**src/rtl/fetch_unit.sv**
```systemverilog
// Instruction fetch stage (Q1). Owns the program counter, issues word fetches over a
// request/grant, in-order-response memory port, buffers returned words with their PCs in a
// small FIFO and hands them to Q1/Q2 under valid/ready. A redirect flushes the FIFO and
// marks every outstanding response as stale so it is dropped on arrival.
module fetch_unit #(
  parameter logic [31:0] RESET_PC = 32'h0000_0000,
  parameter int unsigned DEPTH    = 4
) (
  input  logic        clk,
  input  logic        rst_n,
  // Instruction memory port
  output logic        imem_req_op,
  output logic [31:0] imem_addr_op,
  input  logic        imem_gnt_ip,
  input  logic        imem_rvalid_ip,
  input  logic [31:0] imem_rdata_ip,
  // Redirect from Q2 (JAL) / Q4 (taken branch)
  input  logic        redirect_ip,
  input  logic [31:0] redirect_pc_ip,
  // Q1/Q2 pipeline register
  output logic        instr_valid_op,
  output logic [31:0] instr_op,
  output logic [31:0] pc_op,
  output logic [31:0] pc_incr_op,
  input  logic        instr_ready_ip
);

  localparam int unsigned PtrW = $clog2(DEPTH);
  localparam int unsigned CntW = PtrW + 1;
  localparam logic [CntW:0] DepthOcc = (CntW + 1)'(DEPTH);

  // Fetch address and FIFO storage
  logic [31:0]      fetch_pc_q, fetch_pc_d;
  logic [31:0]      pc_q     [DEPTH];
  logic [31:0]      pc_d     [DEPTH];
  logic [31:0]      instr_q  [DEPTH];
  logic [31:0]      instr_d  [DEPTH];
  logic [DEPTH-1:0] filled_q, filled_d;

  // head: oldest allocated, tail: next to allocate, fill: oldest allocated but unfilled
  logic [PtrW-1:0]  head_q, head_d;
  logic [PtrW-1:0]  tail_q, tail_d;
  logic [PtrW-1:0]  fill_q, fill_d;

  // alloc: allocated entries, pend: allocated but unfilled, drop: stale responses owed
  logic [CntW-1:0]  alloc_cnt_q, alloc_cnt_d;
  logic [CntW-1:0]  pend_cnt_q, pend_cnt_d;
  logic [CntW-1:0]  drop_cnt_q, drop_cnt_d;

  logic [CntW:0]    occupancy;
  logic             grant;
  logic             pop;
  logic             fill;
  logic             stale_rsp;

  // Only the word address of the redirect target is used.
  logic             unused_redirect_lsbs;
  assign unused_redirect_lsbs = ^redirect_pc_ip[1:0];

  // Request side and handshakes; req never looks at gnt or ready
  always_comb begin
    occupancy   = {1'b0, alloc_cnt_q} + {1'b0, drop_cnt_q};
    imem_req_op = rst_n && (occupancy < DepthOcc) && !redirect_ip;
    imem_addr_op = fetch_pc_q;
    grant       = imem_req_op && imem_gnt_ip;
    pop         = instr_valid_op && instr_ready_ip;
    stale_rsp   = imem_rvalid_ip && (drop_cnt_q != '0);
    fill        = imem_rvalid_ip && (drop_cnt_q == '0) && (pend_cnt_q != '0);
  end

  // Head entry drives the pipeline register; all of it comes from flops
  always_comb begin
    instr_valid_op = (alloc_cnt_q != '0) && filled_q[head_q];
    instr_op       = instr_q[head_q];
    pc_op          = pc_q[head_q];
    pc_incr_op     = pc_q[head_q] + 32'd4;
  end

  // Next-state: redirect overrides grant, fill and pop
  always_comb begin
    fetch_pc_d  = fetch_pc_q;
    pc_d        = pc_q;
    instr_d     = instr_q;
    filled_d    = filled_q;
    head_d      = head_q;
    tail_d      = tail_q;
    fill_d      = fill_q;
    alloc_cnt_d = alloc_cnt_q;
    pend_cnt_d  = pend_cnt_q;
    drop_cnt_d  = drop_cnt_q;

    if (redirect_ip) begin
      fetch_pc_d  = {redirect_pc_ip[31:2], 2'b00};
      filled_d    = '0;
      head_d      = '0;
      tail_d      = '0;
      fill_d      = '0;
      alloc_cnt_d = '0;
      pend_cnt_d  = '0;
      // Every unfilled entry still has a response coming; a response arriving now is
      // either already counted in drop or is one of those unfilled entries.
      drop_cnt_d  = drop_cnt_q + pend_cnt_q - CntW'(imem_rvalid_ip);
    end else begin
      if (grant) begin
        pc_d[tail_q]     = fetch_pc_q;
        filled_d[tail_q] = 1'b0;
        tail_d           = tail_q + PtrW'(1);
        fetch_pc_d       = fetch_pc_q + 32'd4;
      end
      if (fill) begin
        instr_d[fill_q]  = imem_rdata_ip;
        filled_d[fill_q] = 1'b1;
        fill_d           = fill_q + PtrW'(1);
      end
      if (pop) begin
        filled_d[head_q] = 1'b0;
        head_d           = head_q + PtrW'(1);
      end
      if (stale_rsp) begin
        drop_cnt_d = drop_cnt_q - CntW'(1);
      end
      alloc_cnt_d = alloc_cnt_q + CntW'(grant) - CntW'(pop);
      pend_cnt_d  = pend_cnt_q + CntW'(grant) - CntW'(fill);
    end
  end

  // State registers; storage is cleared too so the head reads as zero in reset
  always_ff @(posedge clk or negedge rst_n) begin
    if (!rst_n) begin
      fetch_pc_q  <= RESET_PC;
      filled_q    <= '0;
      head_q      <= '0;
      tail_q      <= '0;
      fill_q      <= '0;
      alloc_cnt_q <= '0;
      pend_cnt_q  <= '0;
      drop_cnt_q  <= '0;
      for (int unsigned i = 0; i < DEPTH; i++) begin
        pc_q[i]    <= '0;
        instr_q[i] <= '0;
      end
    end else begin
      fetch_pc_q  <= fetch_pc_d;
      filled_q    <= filled_d;
      head_q      <= head_d;
      tail_q      <= tail_d;
      fill_q      <= fill_d;
      alloc_cnt_q <= alloc_cnt_d;
      pend_cnt_q  <= pend_cnt_d;
      drop_cnt_q  <= drop_cnt_d;
      for (int unsigned i = 0; i < DEPTH; i++) begin
        pc_q[i]    <= pc_d[i];
        instr_q[i] <= instr_d[i];
      end
    end
  end

  // Internal invariants and memory-side protocol expectations
  addr_aligned_a: assert property (@(posedge clk) disable iff (!rst_n)
    imem_req_op |-> (imem_addr_op[1:0] == 2'b00));

  addr_stable_a: assert property (@(posedge clk) disable iff (!rst_n)
    (imem_req_op && !imem_gnt_ip) |=> $stable(imem_addr_op));

  rsp_owed_a: assert property (@(posedge clk) disable iff (!rst_n)
    imem_rvalid_ip |-> ((drop_cnt_q != '0) || (pend_cnt_q != '0)));

  occ_bound_a: assert property (@(posedge clk) disable iff (!rst_n)
    occupancy <= DepthOcc);

  pend_bound_a: assert property (@(posedge clk) disable iff (!rst_n)
    pend_cnt_q <= alloc_cnt_q);

endmodule

```
**config.mk**
```make
export PLATFORM = asap7
export DESIGN_NAME = fetch_unit
export DESIGN_NICKNAME = d
export VERILOG_FILES = /design/src/rtl/fetch_unit.sv
export SDC_FILE = /design/constraint.sdc
export NUM_CORES = 1
export LEC_CHECK = 0
export BUFFER_PORTS_ARGS = -buffer_cell BUFx4_ASAP7_75t_R
export CORE_UTILIZATION = 50
export CORNER = WC
export DETAILED_ROUTE_END_ITERATION = 16
export PLACE_DENSITY = 0.69
export REMOVE_ABC_BUFFERS = 1
export SYNTH_ARGS = -nofsm -noshare
export SYNTH_HDL_FRONTEND = slang
export SYNTH_SLANG_ARGS = --single-unit
```
**constraint.sdc**
```tcl
# times in ps, capacitances in fF
create_clock -name clk -period 880 [get_ports clk]
set_clock_uncertainty 20 [all_clocks]
set_input_delay 44 -clock clk [delete_from_list [all_inputs] [get_ports clk]]
set_output_delay 44 -clock clk [all_outputs]
set_load 10 [all_outputs]
```
Word level (Yosys, flattened, before mapping)
Cells that the tools add are included.
- flip-flop bits (word level): 307
- input bits: 70
- output and inout port bits: 130
- logic and storage cells: 112
- add/subtract/negate cells: 13
- magnitude comparators: 12
- mux-type cells: 38
- bitwise logic cells: 9
- reduce and logical (&&, ||, !) cells: 24
- operators with widths (operator ; number):
    $bwmux W128 ; 2
    $mux W32 ; 8
    $bmux W32 S2 ; 2
    $demux W32 S2 ; 2
    $add A32 B3 Y32 const B ; 2
    $mux W4 ; 6
    $logic_and A1 B1 Y1 ; 13
    $mux W2 ; 6
    $mux W3 ; 4
    $ge A3 B3 Y1 const B ; 3
    $lt A2 B3 Y1 const B ; 3
    $not A2 Y3 ; 3
    $reduce_bool A3 Y1 ; 3
    $sub A3 B1 Y3 ; 3
    $and A4 B4 Y4 ; 2
    $not A4 Y4 ; 2
    $reduce_bool A2 Y1 ; 4
    $add A2 B1 Y2 const B ; 3
    $add A3 B1 Y3 ; 2
    $demux W1 S2 ; 3
    $ge A2 B1 Y1 const B ; 3
    $lt A3 B1 Y1 const B ; 2
    $add A3 B3 Y4 ; 1
    $lt A4 B3 Y1 const B ; 1
    other kinds (9) ; 13

Depth between registers and ports, before layout
Gate-level depths: netlist (run 1).
- word-level depth: 14
- mapped depth: 12

Least setup slack after synthesis (run 1)
OpenSTA, ideal clock, no wires.
- kind: register to register
- from: register head_q[0]
- to: register alloc_cnt_q[2]
- setup time: 33.9 ps
- data arrival time: 704.4 ps
- data required time: 826.1 ps
- slack: 121.7 ps
- cell stages (with the launch flop): 13
- buffers on the path: 3
- cells stage by stage: DFFASRHQNx1 BUFx6f BUFx4f BUFx3 OR2x2 OA211x2 AOI211x1 AND2x2 XNOR2x2 OR2x2 FAx1 MAJx2 AND2x2
- cells in the longest elaborated chain, start to end: 6
- ends and longest elaborated chain (element ; RTL line ; RTL):
    start, declared ; 41 ; logic [PtrW-1:0] head_q, head_d;
    start signal, assigned ; 132 ; head_q <= '0;
    start signal, assigned ; 145 ; head_q <= head_d;
    $bmux W1 S2 ; 73 ; instr_valid_op = (alloc_cnt_q != '0) && filled_q[head_q];
    $mux W1 (not written as such) ; 73 ;
    $logic_and A1 B1 Y1 ; 73 ;
    net instr_valid_op ; 21 ; output logic instr_valid_op,
    $logic_and A1 B1 Y1 ; 66 ; pop = instr_valid_op && instr_ready_ip;
    $sub A3 B1 Y3 ; 122 ; alloc_cnt_d = alloc_cnt_q + CntW'(grant) - CntW'(pop);
    $mux W3 ; 92 ; if (redirect_ip) begin
    net alloc_cnt_d[2] ; 46 ; logic [CntW-1:0] alloc_cnt_q, alloc_cnt_d;
    end signal, assigned ; 148 ; alloc_cnt_q <= alloc_cnt_d;
    end, declared ; 46 ;
The timed path passes the listed nets, and every way through them passes these cells. The select of a mux whose other input is x is not followed.
A chain may end at the register's enable or synchronous reset.

Final worst setup path (run 1)
- from: register head_q[0]
- to: output pc_incr_op[19]
- cells in the longest elaborated chain, start to end: 5
- ends and longest elaborated chain (element ; RTL line ; RTL):
    $not A2 Y3 (not written as such) ; 76 ; pc_incr_op = pc_q[head_q] + 32'd4;
    $bmux W32 S2 ; 76 ;
    $mux W32 (not written as such) (2 in a row) ; 76 ;
    $add A32 B3 Y32 ; 76 ;
    end, declared ; 24 ; output logic [31:0] pc_incr_op,
No other way between the ends. The select of a mux whose other input is x is not followed.

==> results of run 1 <==
[stage by stage]
stage,power (mW),utilization,hold WS [ps]
2_1_floorplan,0.842,-,-4.25
3_3_place_gp,0.977,0.566,31.9
3_5_place_dp,0.980,0.566,31.5
4_1_cts,1.24,0.613,0.172
5_1_grt,1.27,0.615,0.655
6_report,1.24,0.615,4.18
[worst max-delay path by stage]
stage,start,end,slack (ps),cells past startpoint
5_1_grt,head_q[0],pc_incr_op[30],2,10
4_1_cts,head_q[0],pc_incr_op[30],11,10
3_3_place_gp,head_q[0],pc_incr_op[30],112,9
6_report,head_q[0],pc_incr_op[19],28,11
3_5_place_dp,head_q[0],pc_incr_op[30],102,10
2_1_floorplan,head_q[0],alloc_cnt_q[2],-1602,9
[placed cells by master (no fill, tap or decap), drive strengths merged, types with 34 or more instances in the layout]
cell,instances
INV,155
NOR2,169
TIEHI,297
OR2,49
BUF,450
DFFASRHQN,297
AO21,256
OAI21,34
NAND2,197
OA21,127
OA211,70
[layout make-up]
cell class              instances  area [sq um]  area share
multi-input cells            1093           107       0.368
well taps                     160          4.67      0.0161
tie cells                     303          13.3      0.0458
flip-flops and latches        297           113       0.389
repair buffers                420          37.7       0.130
clock buffers                  30          7.35      0.0254
inverters                     152          6.71      0.0232
clock inverters                 3         0.350     0.00121
[flip-flops by register name, indices dropped and copies added (netlist names), 3 cells and up]
signal	flops
alloc_cnt_q	3
imem_addr_op	30
pc_q	120
pend_cnt_q	3
drop_cnt_q	3
instr_q	128
filled_q	4
[power groups by stage]
stage	Combinational [mW]	Sequential [mW]	Clock (mW)
after floorplan	0.445	0.396	0
after global placement	0.576	0.401	0
after detailed placement	0.579	0.401	0
after CTS	0.596	0.396	0.250
after global routing	0.615	0.399	0.259
final	0.595	0.396	0.247
[logic make-up after synthesis]
logic type                 count (synthesis)
DFF                                      297
buffers and inverters                    310
adders and majority gates                  5
and+or+nand+nor                          521
xor gates and xnor gates                  40
other                                      2
AOI/OAI and AO/OA                        527
[routing by layer]
| metal | vias up | wire length [um] |
|---|---|---|
| M7 | - | 0 |
| M1 | 6424 | - |
| M2 | 9695 | 1960 |
| M4 | 155 | 576 |
| M6 | 0 | 0 |
| M3 | 1114 | 2580 |
| M5 | 0 | 150 |
[what timing repair did]
action,4_1_cts,5_1_grt
gates cloned,0,2
setup buffers,3,1
gates resized for setup,9,6
endpoints found under the setup margin,13,13
pin swaps,1,1
hold buffers,193,3
hold endpoints to repair,254,8
[critical path, stage by stage, from the launching register on]
cell	delay, ps
DFFASRHQNx1	93
BUFx6f	37
BUFx12	46
NAND2x1	25
OA211x2	45
OA222x2	71
AND5x2	74
BUFx3	51
AND3x2	60
AND3x1	51
XOR2x2	45
BUFx4	55
==> impl_metrics.ini, run 1 <==
[worst_setup_path]
crit_fanout = 15
end_kind = output pin
start_kind = flop
worst_ep_arrival_time_ps = 788
reg2regPathDepth = 9
r2r_slack_ps = 176
r2r_end = alloc_cnt_q[2]
reg2reg_from = head_q[1]
crit_type = flop to output pin
cp.required_ps = 816

[yosys]
synth_top_area_frac = 0.473
synth_comb_area_leader = compound AO/OA/AOI/OAI gates
synthCells = 1702
synth-simple-area-share = 0.195
ys_ff_latch = 297
synthXorXnorAreaFrac = 0.0270
synth_flop_cell = DFFASRHQNx1
synthAdderAreaFrac = 0.00368
synth_commonest_cells = DFFASRHQNx1 (297), AO21x1 (256), NAND2x1 (197)
syn_avg_cell_area_sq_um = 0.140
ys_seq_area_frac = 0.473
synth_compound_area_frac = 0.221
postSynth.asyncResetShare = 1.00
yosys_warnings = 1
syn_area_sq_um = 238
synth_top_area_cell = DFFASRHQNx1
yosysMostFrequentCell = DFFASRHQNx1
netlist_top_cells_area = DFFASRHQNx1 (47%), AO21x1 (9.4%), NAND2x1 (7.2%), NOR2x1 (6.2%), OA21x2 (5.4%)
ys_types = 38

[floorplan]
die-height_um = 23.8
design.core.area_sq_um = 470
io_pins = 200
start_util = 0.506
core.rowCount = 80
design.die.area_sq_um = 567
fp.dieW_um = 23.8

[clocking]
htreeDepth = 1
cts.sinks = 297
cts_tree = done
cts.path.max_buffers = 3
clkTransAtPathRegs_ps = 23
clk_latency_ps = 126
cts_made_buffers = 19
root_buffer = BUFx8

[sta]
finalSetupTns_ps = 0
max_slew_margin = 0.157
fin_crit_ps = 852
clock.fmax_mhz = 1170
hold_viol = 0
period_share = 0.969
grt_setup_unrepaired = no
tightest_slew_ps = 270
finalMaxSlewViolations = 0
layout_setup_ws_ps = 27.5
setup_viol = 0

[detailed_routing]
drcViolationCount = 0
postRouteAntennaNets = 0
routed-via-count = 17400
vias_per_cell = 7.07
wl_um = 5270
dr.first_iter.drc_count = 344
wire_per_inst_um = 2.14
dr.pass1.iters = 4

[worst_hold_path]
hold_path_class = input pin to flop
hold_depth = 4
hold_start = redirect_pc_ip[25]
whs_endpoint = imem_addr_op[25]

[pwr]
clkPwrFrac = 0.200
p_int_uw = 731
switching_power_uw = 504
comb_power_share = 0.480
swShare = 0.407
pwr-share-seq = 0.320
power_leakage_nw = 3130
irDropWorstVdd_v = 0.00390
pwr_density_cell_nw_per_um2 = 4280

[global_route]
busiest_layer = M2
grt_start_max_net_pins = 89
grt_pass1_vias = 16100
use_m4 = 0.0221
grt_pass1_wl_um = 8260
track_usage = 0.111
groute.layer.m3.usage = 0.226
globalRoutem2Util = 0.272
overflow = 0

[placement]
dp_slack_ps = 102
dp_hpwl_um = 3370
post_dp_cell_area_sq_um = 266
io_buffers = 191
routabilityCongestion = 0.552
place_inst = 2223

[layout]
stdcell_area_sq_um = 289
finalNonFillerCells = 2458
insertedDiodeCount = 0
drive_gt1_frac = 0.341
areaGrowthSynthToFinish_pct = 21.5
fillers = 2491
nNetsFinal = 2359

[outcome]
status = finished, final reports clean

[job]
maxCapViolations = 0
No activity file was read; power rests on OpenSTA's default activity.
==> inputs of run 2 (changes only) <==
- ABC_AREA: not set -> 1
- REMOVE_ABC_BUFFERS: 1 -> not set
- SETUP_SLACK_MARGIN: not set -> 40.0
==> impl_metrics.ini, run 2 <==
[outcome]
status = finished, final reports clean

[worst_setup_path]
cp.required_ps = 816
crit_fanout = 26
crit_type = flop to output pin
timing.critical_path.mode_cell = NOR2x2
critPathMaxStageDelay_ps = 110
worst_ep_arrival_time_ps = 734
start_kind = flop
crit_slowest_cell = NOR2x2
r2r_slack_ps = 202
path_cells = BUFx6f > INVx11 > NOR2x2 > AOI22x1 > NAND2x2 > NAND2x2 > NOR2x1 > NAND3x1 > NOR2x2 > AND2x4 > NOR2x2 > BUFx4
end_kind = output pin

[clocking]
cts.path.max_buffers = 3
cts_made_buffers = 19
cts.sinks = 297
root_buffer = BUFx8
clk_latency_ps = 125
clkTransAtPathRegs_ps = 23
htreeDepth = 1
cts_tree = done

[layout]
fillers = 2599
finalNonFillerCells = 2574
final_cell_mix = DFFASRHQNx1 (297), TIEHIx1 (297), NOR2x1 (296), INVx1 (284), AO21x1 (257)
areaGrowthSynthToFinish_pct = 20.8
utilization = 0.608
stdcell_area_sq_um = 299
largest_reg_flops = 128
insertedDiodeCount = 0
nNetsFinal = 2472
regMostFlops = instr_q
drive_gt1_frac = 0.268

[pwr]
pwr-share-seq = 0.311
clkPwrFrac = 0.198
irDropWorstVdd_v = 0.00207
switching_power_uw = 515
swShare = 0.432
p_int_uw = 672
total_power_mw = 1.19
comb_power_share = 0.491
power_leakage_nw = 3120
pwr_density_cell_nw_per_um2 = 3980

[sta]
grt_setup_unrepaired = no
layout_setup_ws_ps = 82.0
hold_viol = 0
max_slew_margin = 0.146
clock.fmax_mhz = 1250
finalMaxSlewViolations = 0
setup_viol = 0
tightest_slew_ps = 273
period_share = 0.907
fin_crit_ps = 798
finalSetupTns_ps = 0
hold_slack_ps = 4.30

[floorplan]
core.rowCount = 82
io_pins = 200
start_util = 0.503
design.die.area_sq_um = 587
die-height_um = 24.2
fp.dieW_um = 24.2
design.core.area_sq_um = 491

[placement]
dp_hpwl_um = 3610
post_dp_cell_area_sq_um = 276
place_inst = 2335
dp_slack_ps = 122
io_buffers = 191
routabilityCongestion = 0.552

[global_route]
grt_pass1_vias = 16200
overflow = 0
grt_pass1_wl_um = 8400
grt_start_max_net_pins = 81
track_usage = 0.109

[detailed_routing]
wire_per_inst_um = 2.06
vias_per_cell = 6.78
wl_um = 5290
routed-via-count = 17500
postRouteAntennaNets = 0
dr.first_iter.drc_count = 407
dr.pass1.iters = 3
drcViolationCount = 0

[yosys]
syn_avg_cell_area_sq_um = 0.139
netlist_top_cells_area = DFFASRHQNx1 (46%), NOR2x1 (10%), AO21x1 (9.1%), INVx1 (5.0%), NAND2x1 (3.7%)
synth_commonest_cells = DFFASRHQNx1 (297), NOR2x1 (296), INVx1 (285)
synthCells = 1774
yosys_warnings = 1
ys_seq_area_frac = 0.456
synth_top_area_frac = 0.456
syn_area_sq_um = 247
synth_top_area_cell = DFFASRHQNx1
postSynth.asyncResetShare = 1.00
yosysMostFrequentCell = DFFASRHQNx1
ys_types = 48
synth_flop_cell = DFFASRHQNx1
ys_ff_latch = 297

[worst_hold_path]
hold_path_class = input pin to flop

[job]
maxCapViolations = 0
-- run 2: cell count changes in the layout (fill, tap and decap cells not counted), moves of 34 or more --
cell,change
AO221x1,+34
AO22x1,+48
INVx1,+134
NAND2x1,-93
NAND2x2,+35
NOR2x1,+127
OA211x2,-69
OA21x2,-87
OR2x2,-47
-- run 2: cell families (layout without fill, tap and decap cells) --
group,count (synthesis),after routing,synth area share
and+or+nand+nor,523,523,0.203
other,2,303,0.000354
DFF,297,297,0.456
xor gates and xnor gates,44,44,0.0288
buffers and inverters,424,759,0.103
adders and majority gates,4,4,0.00301
AOI/OAI and AO/OA,480,480,0.207
-- run 2: cell type report --
type	count	area, sq um	share of cell area
timing repair buffer	431	38.2	0.128
clock inverter	6	0.773	0.00259
inverter	296	13.4	0.0448
tap	164	4.78	0.0160
tie	303	13.3	0.0444
multi-input combinational	1051	109	0.365
sequential	297	113	0.377
clock buffer	26	6.56	0.0220
-- run 2: repair_timing --
item	in CTS	in global routing
cloned	0	0
setup buffers	2	5
hold endpoints to repair	215	4
pin swaps	1	1
hold buffers	199	1
setup endpoints to repair	16	8
-- run 2: per-layer routing --
layer | global-route usage | wire [um]
M3 | 0.233 | 2710
M5 | 0.0163 | 114
M4 | 0.0216 | 532
M6 | 0 | 0
M2 | 0.259 | 1940
M7 | 0 | 0
-- run 2: worst paths after layout --
path	start	end	cells past startpoint
max reg2reg	drop_cnt_q[0]	pc_q[89]	10
max in group asynchronous	rst_n	tail_q[1]	5
min	imem_rdata_ip[4]	instr_q[36]	4
min reg2reg	drop_cnt_q[2]	drop_cnt_q[2]	1
min in group asynchronous	rst_n	pc_q[39]	5
max	head_q[1]	pc_incr_op[25]	12
-- run 2: worst max-delay path: cells and delay by family (launching register included) --
family	cells	cell delay (ps)
buffers and inverters	3	122
and+or+nand+nor	8	342
DFF	1	86
AOI/OAI and AO/OA	1	53
-- run 2: power by group through the flow --
stage / clock (mW) / sequential [mW] / combinational, mW
after floorplan: 0 / 0.362 / 0.456
after global placement: 0 / 0.375 / 0.568
after detailed placement: 0 / 0.376 / 0.570
after CTS: 0.238 / 0.370 / 0.586
after global routing: 0.247 / 0.373 / 0.605
final: 0.236 / 0.370 / 0.584
==> inputs of run 3 (changes only) <==
--- a/config.mk
+++ b/config.mk
@@ -9,2 +9,3 @@
 export BUFFER_PORTS_ARGS = -buffer_cell BUFx4_ASAP7_75t_R
+export CORE_MARGIN = 1.2
 export CORE_UTILIZATION = 50
==> constraint.sdc (replaced) <==
# times in ps, capacitances in fF
create_clock -name clk -period 880 [get_ports clk]
set_clock_uncertainty 20 [all_clocks]
set_input_delay 0 -clock clk [delete_from_list [all_inputs] [get_ports clk]]
set_output_delay 0 -clock clk [all_outputs]
set_load 10 [all_outputs]
==> impl_metrics.ini, run 3 (synthesis gave the netlist of run 2 again) <==
[global_route]
busiest_layer = M2
globalRoutem2Util = 0.246
grt_start_max_net_pins = 80
track_usage = 0.107
overflow = 0
use_m4 = 0.0182
grt_pass1_wl_um = 8560
grt_pass1_vias = 16700
groute.layer.m3.usage = 0.235

[job]
maxCapViolations = 0

[placement]
dp_slack_ps = 131
routabilityCongestion = 0.542
io_buffers = 191
dp_hpwl_um = 3630
post_dp_cell_area_sq_um = 276

[floorplan]
io_pins = 200
start_util = 0.510
die-height_um = 24.6
design.die.area_sq_um = 607
fp.dieW_um = 24.6
design.core.area_sq_um = 484
core.rowCount = 81

[clocking]
clk_latency_ps = 127
htreeDepth = 1
root_buffer = BUFx8
cts.path.max_buffers = 3
cts_made_buffers = 18
cts.sinks = 297
cts_tree = done
clkTransAtPathRegs_ps = 23

[layout]
final_cell_mix = BUFx2 (307), DFFASRHQNx1 (297), TIEHIx1 (297), NOR2x1 (296), INVx1 (284)
largest_reg_flops = 128
utilization = 0.630
drive_gt1_frac = 0.294
stdcell_area_sq_um = 305
final_common_cell = BUFx2
regMostFlops = instr_q
nNetsFinal = 2558
insertedDiodeCount = 0
areaGrowthSynthToFinish_pct = 23.4

[detailed_routing]
wire_per_inst_um = 2.04
routed-via-count = 17900
wl_um = 5430
drcViolationCount = 0
dr.first_iter.drc_count = 389
postRouteAntennaNets = 0
vias_per_cell = 6.73
dr.pass1.iters = 4

[sta]
hold_viol = 0
finalSetupTns_ps = 0
grt_setup_unrepaired = no
clock.fmax_mhz = 1250
fin_crit_ps = 803
max_slew_margin = 0.206
period_share = 0.913
layout_setup_ws_ps = 76.9
hold_slack_ps = 4.05
setup_viol = 0
tightest_slew_ps = 254
finalMaxSlewViolations = 0

[worst_setup_path]
cp.required_ps = 860
end_kind = output pin
worst_ep_arrival_time_ps = 783
crit_fanout = 30
crit_type = flop to output pin
start_kind = flop

[pwr]
pwr_density_cell_nw_per_um2 = 3950
power_leakage_nw = 3210
irDropWorstVdd_v = 0.00206

[worst_hold_path]
hold_path_class = input pin to flop

[outcome]
status = finished, final reports clean
## run 3: cell types whose count changed in the layout (fill, tap and decap cells not counted), sizes merged
cell,previous run,this run
INV,301,300
BUF,457,546
CKINVDC,1,0
## run 3: critical path: stages, from the launching register on
cell and delay, ps:
DFFASRHQNx1 93, BUFx6f 41, BUFx6f 49, NOR2x2 27, BUFx3 89, AOI22x1 51
NAND2x2 50, NAND2x2 23, NOR2x1 29, NAND2x2 20, NOR2x2 38, NAND2x2 23
XOR2x1 38, BUFx4 62
## run 3: final timing paths
path | start | end | slack (ps) | cells past startpoint
max | head_q[0] | pc_incr_op[31] | 77 | 13
min | redirect_pc_ip[27] | imem_addr_op[27] | 4 | 7
max reg2reg | drop_cnt_q[1] | instr_q[68] | 186 | 9
min reg2reg | drop_cnt_q[2] | drop_cnt_q[2] | 82 | 1
max in group asynchronous | rst_n | instr_q[113] | 570 | 8
min in group asynchronous | rst_n | pc_q[10] | 25 | 7
## run 3: routing by layer
layer | vias to the layer above | wire length, um
M1 | 6714 | -
M2 | 9975 | 1950
M3 | 1070 | 2830
M4 | 134 | 520
M5 | 0 | 126
M6 | 0 | 0
M7 | - | 0
## run 3: power by group
| group | total [mW] | internal (mW) | switching (mW) |
|---|---|---|---|
| clock network | 0.240 | 0.132 | 0.108 |
| registers | 0.371 | 0.332 | 0.0376 |
| logic | 0.594 | 0.223 | 0.369 |
| total | 1.20 | 0.687 | 0.514 |
## run 3: what timing repair did
action	CTS	global route
hold buffers	294	2
hold endpoints to repair	343	2
endpoints found under the setup margin	15	12
setup buffers	1	3
## run 3: layout make-up
type                       instances  area, sq um
inverter                         296         13.4
timing repair buffer             518         44.6
sequential                       297          113
clock buffer                      28         7.09
tie                              303         13.3
multi-input combinational       1051          109
clock inverter                     4        0.292
fill                            2499          179
tap                              162         4.72
## run 3: metrics by stage
step,total power [mW],cells
floorplan,0.818,2075
global placement,0.943,2327
detailed placement,0.947,2327
CTS,1.21,2654
global route,1.24,2659
finish,1.20,2659
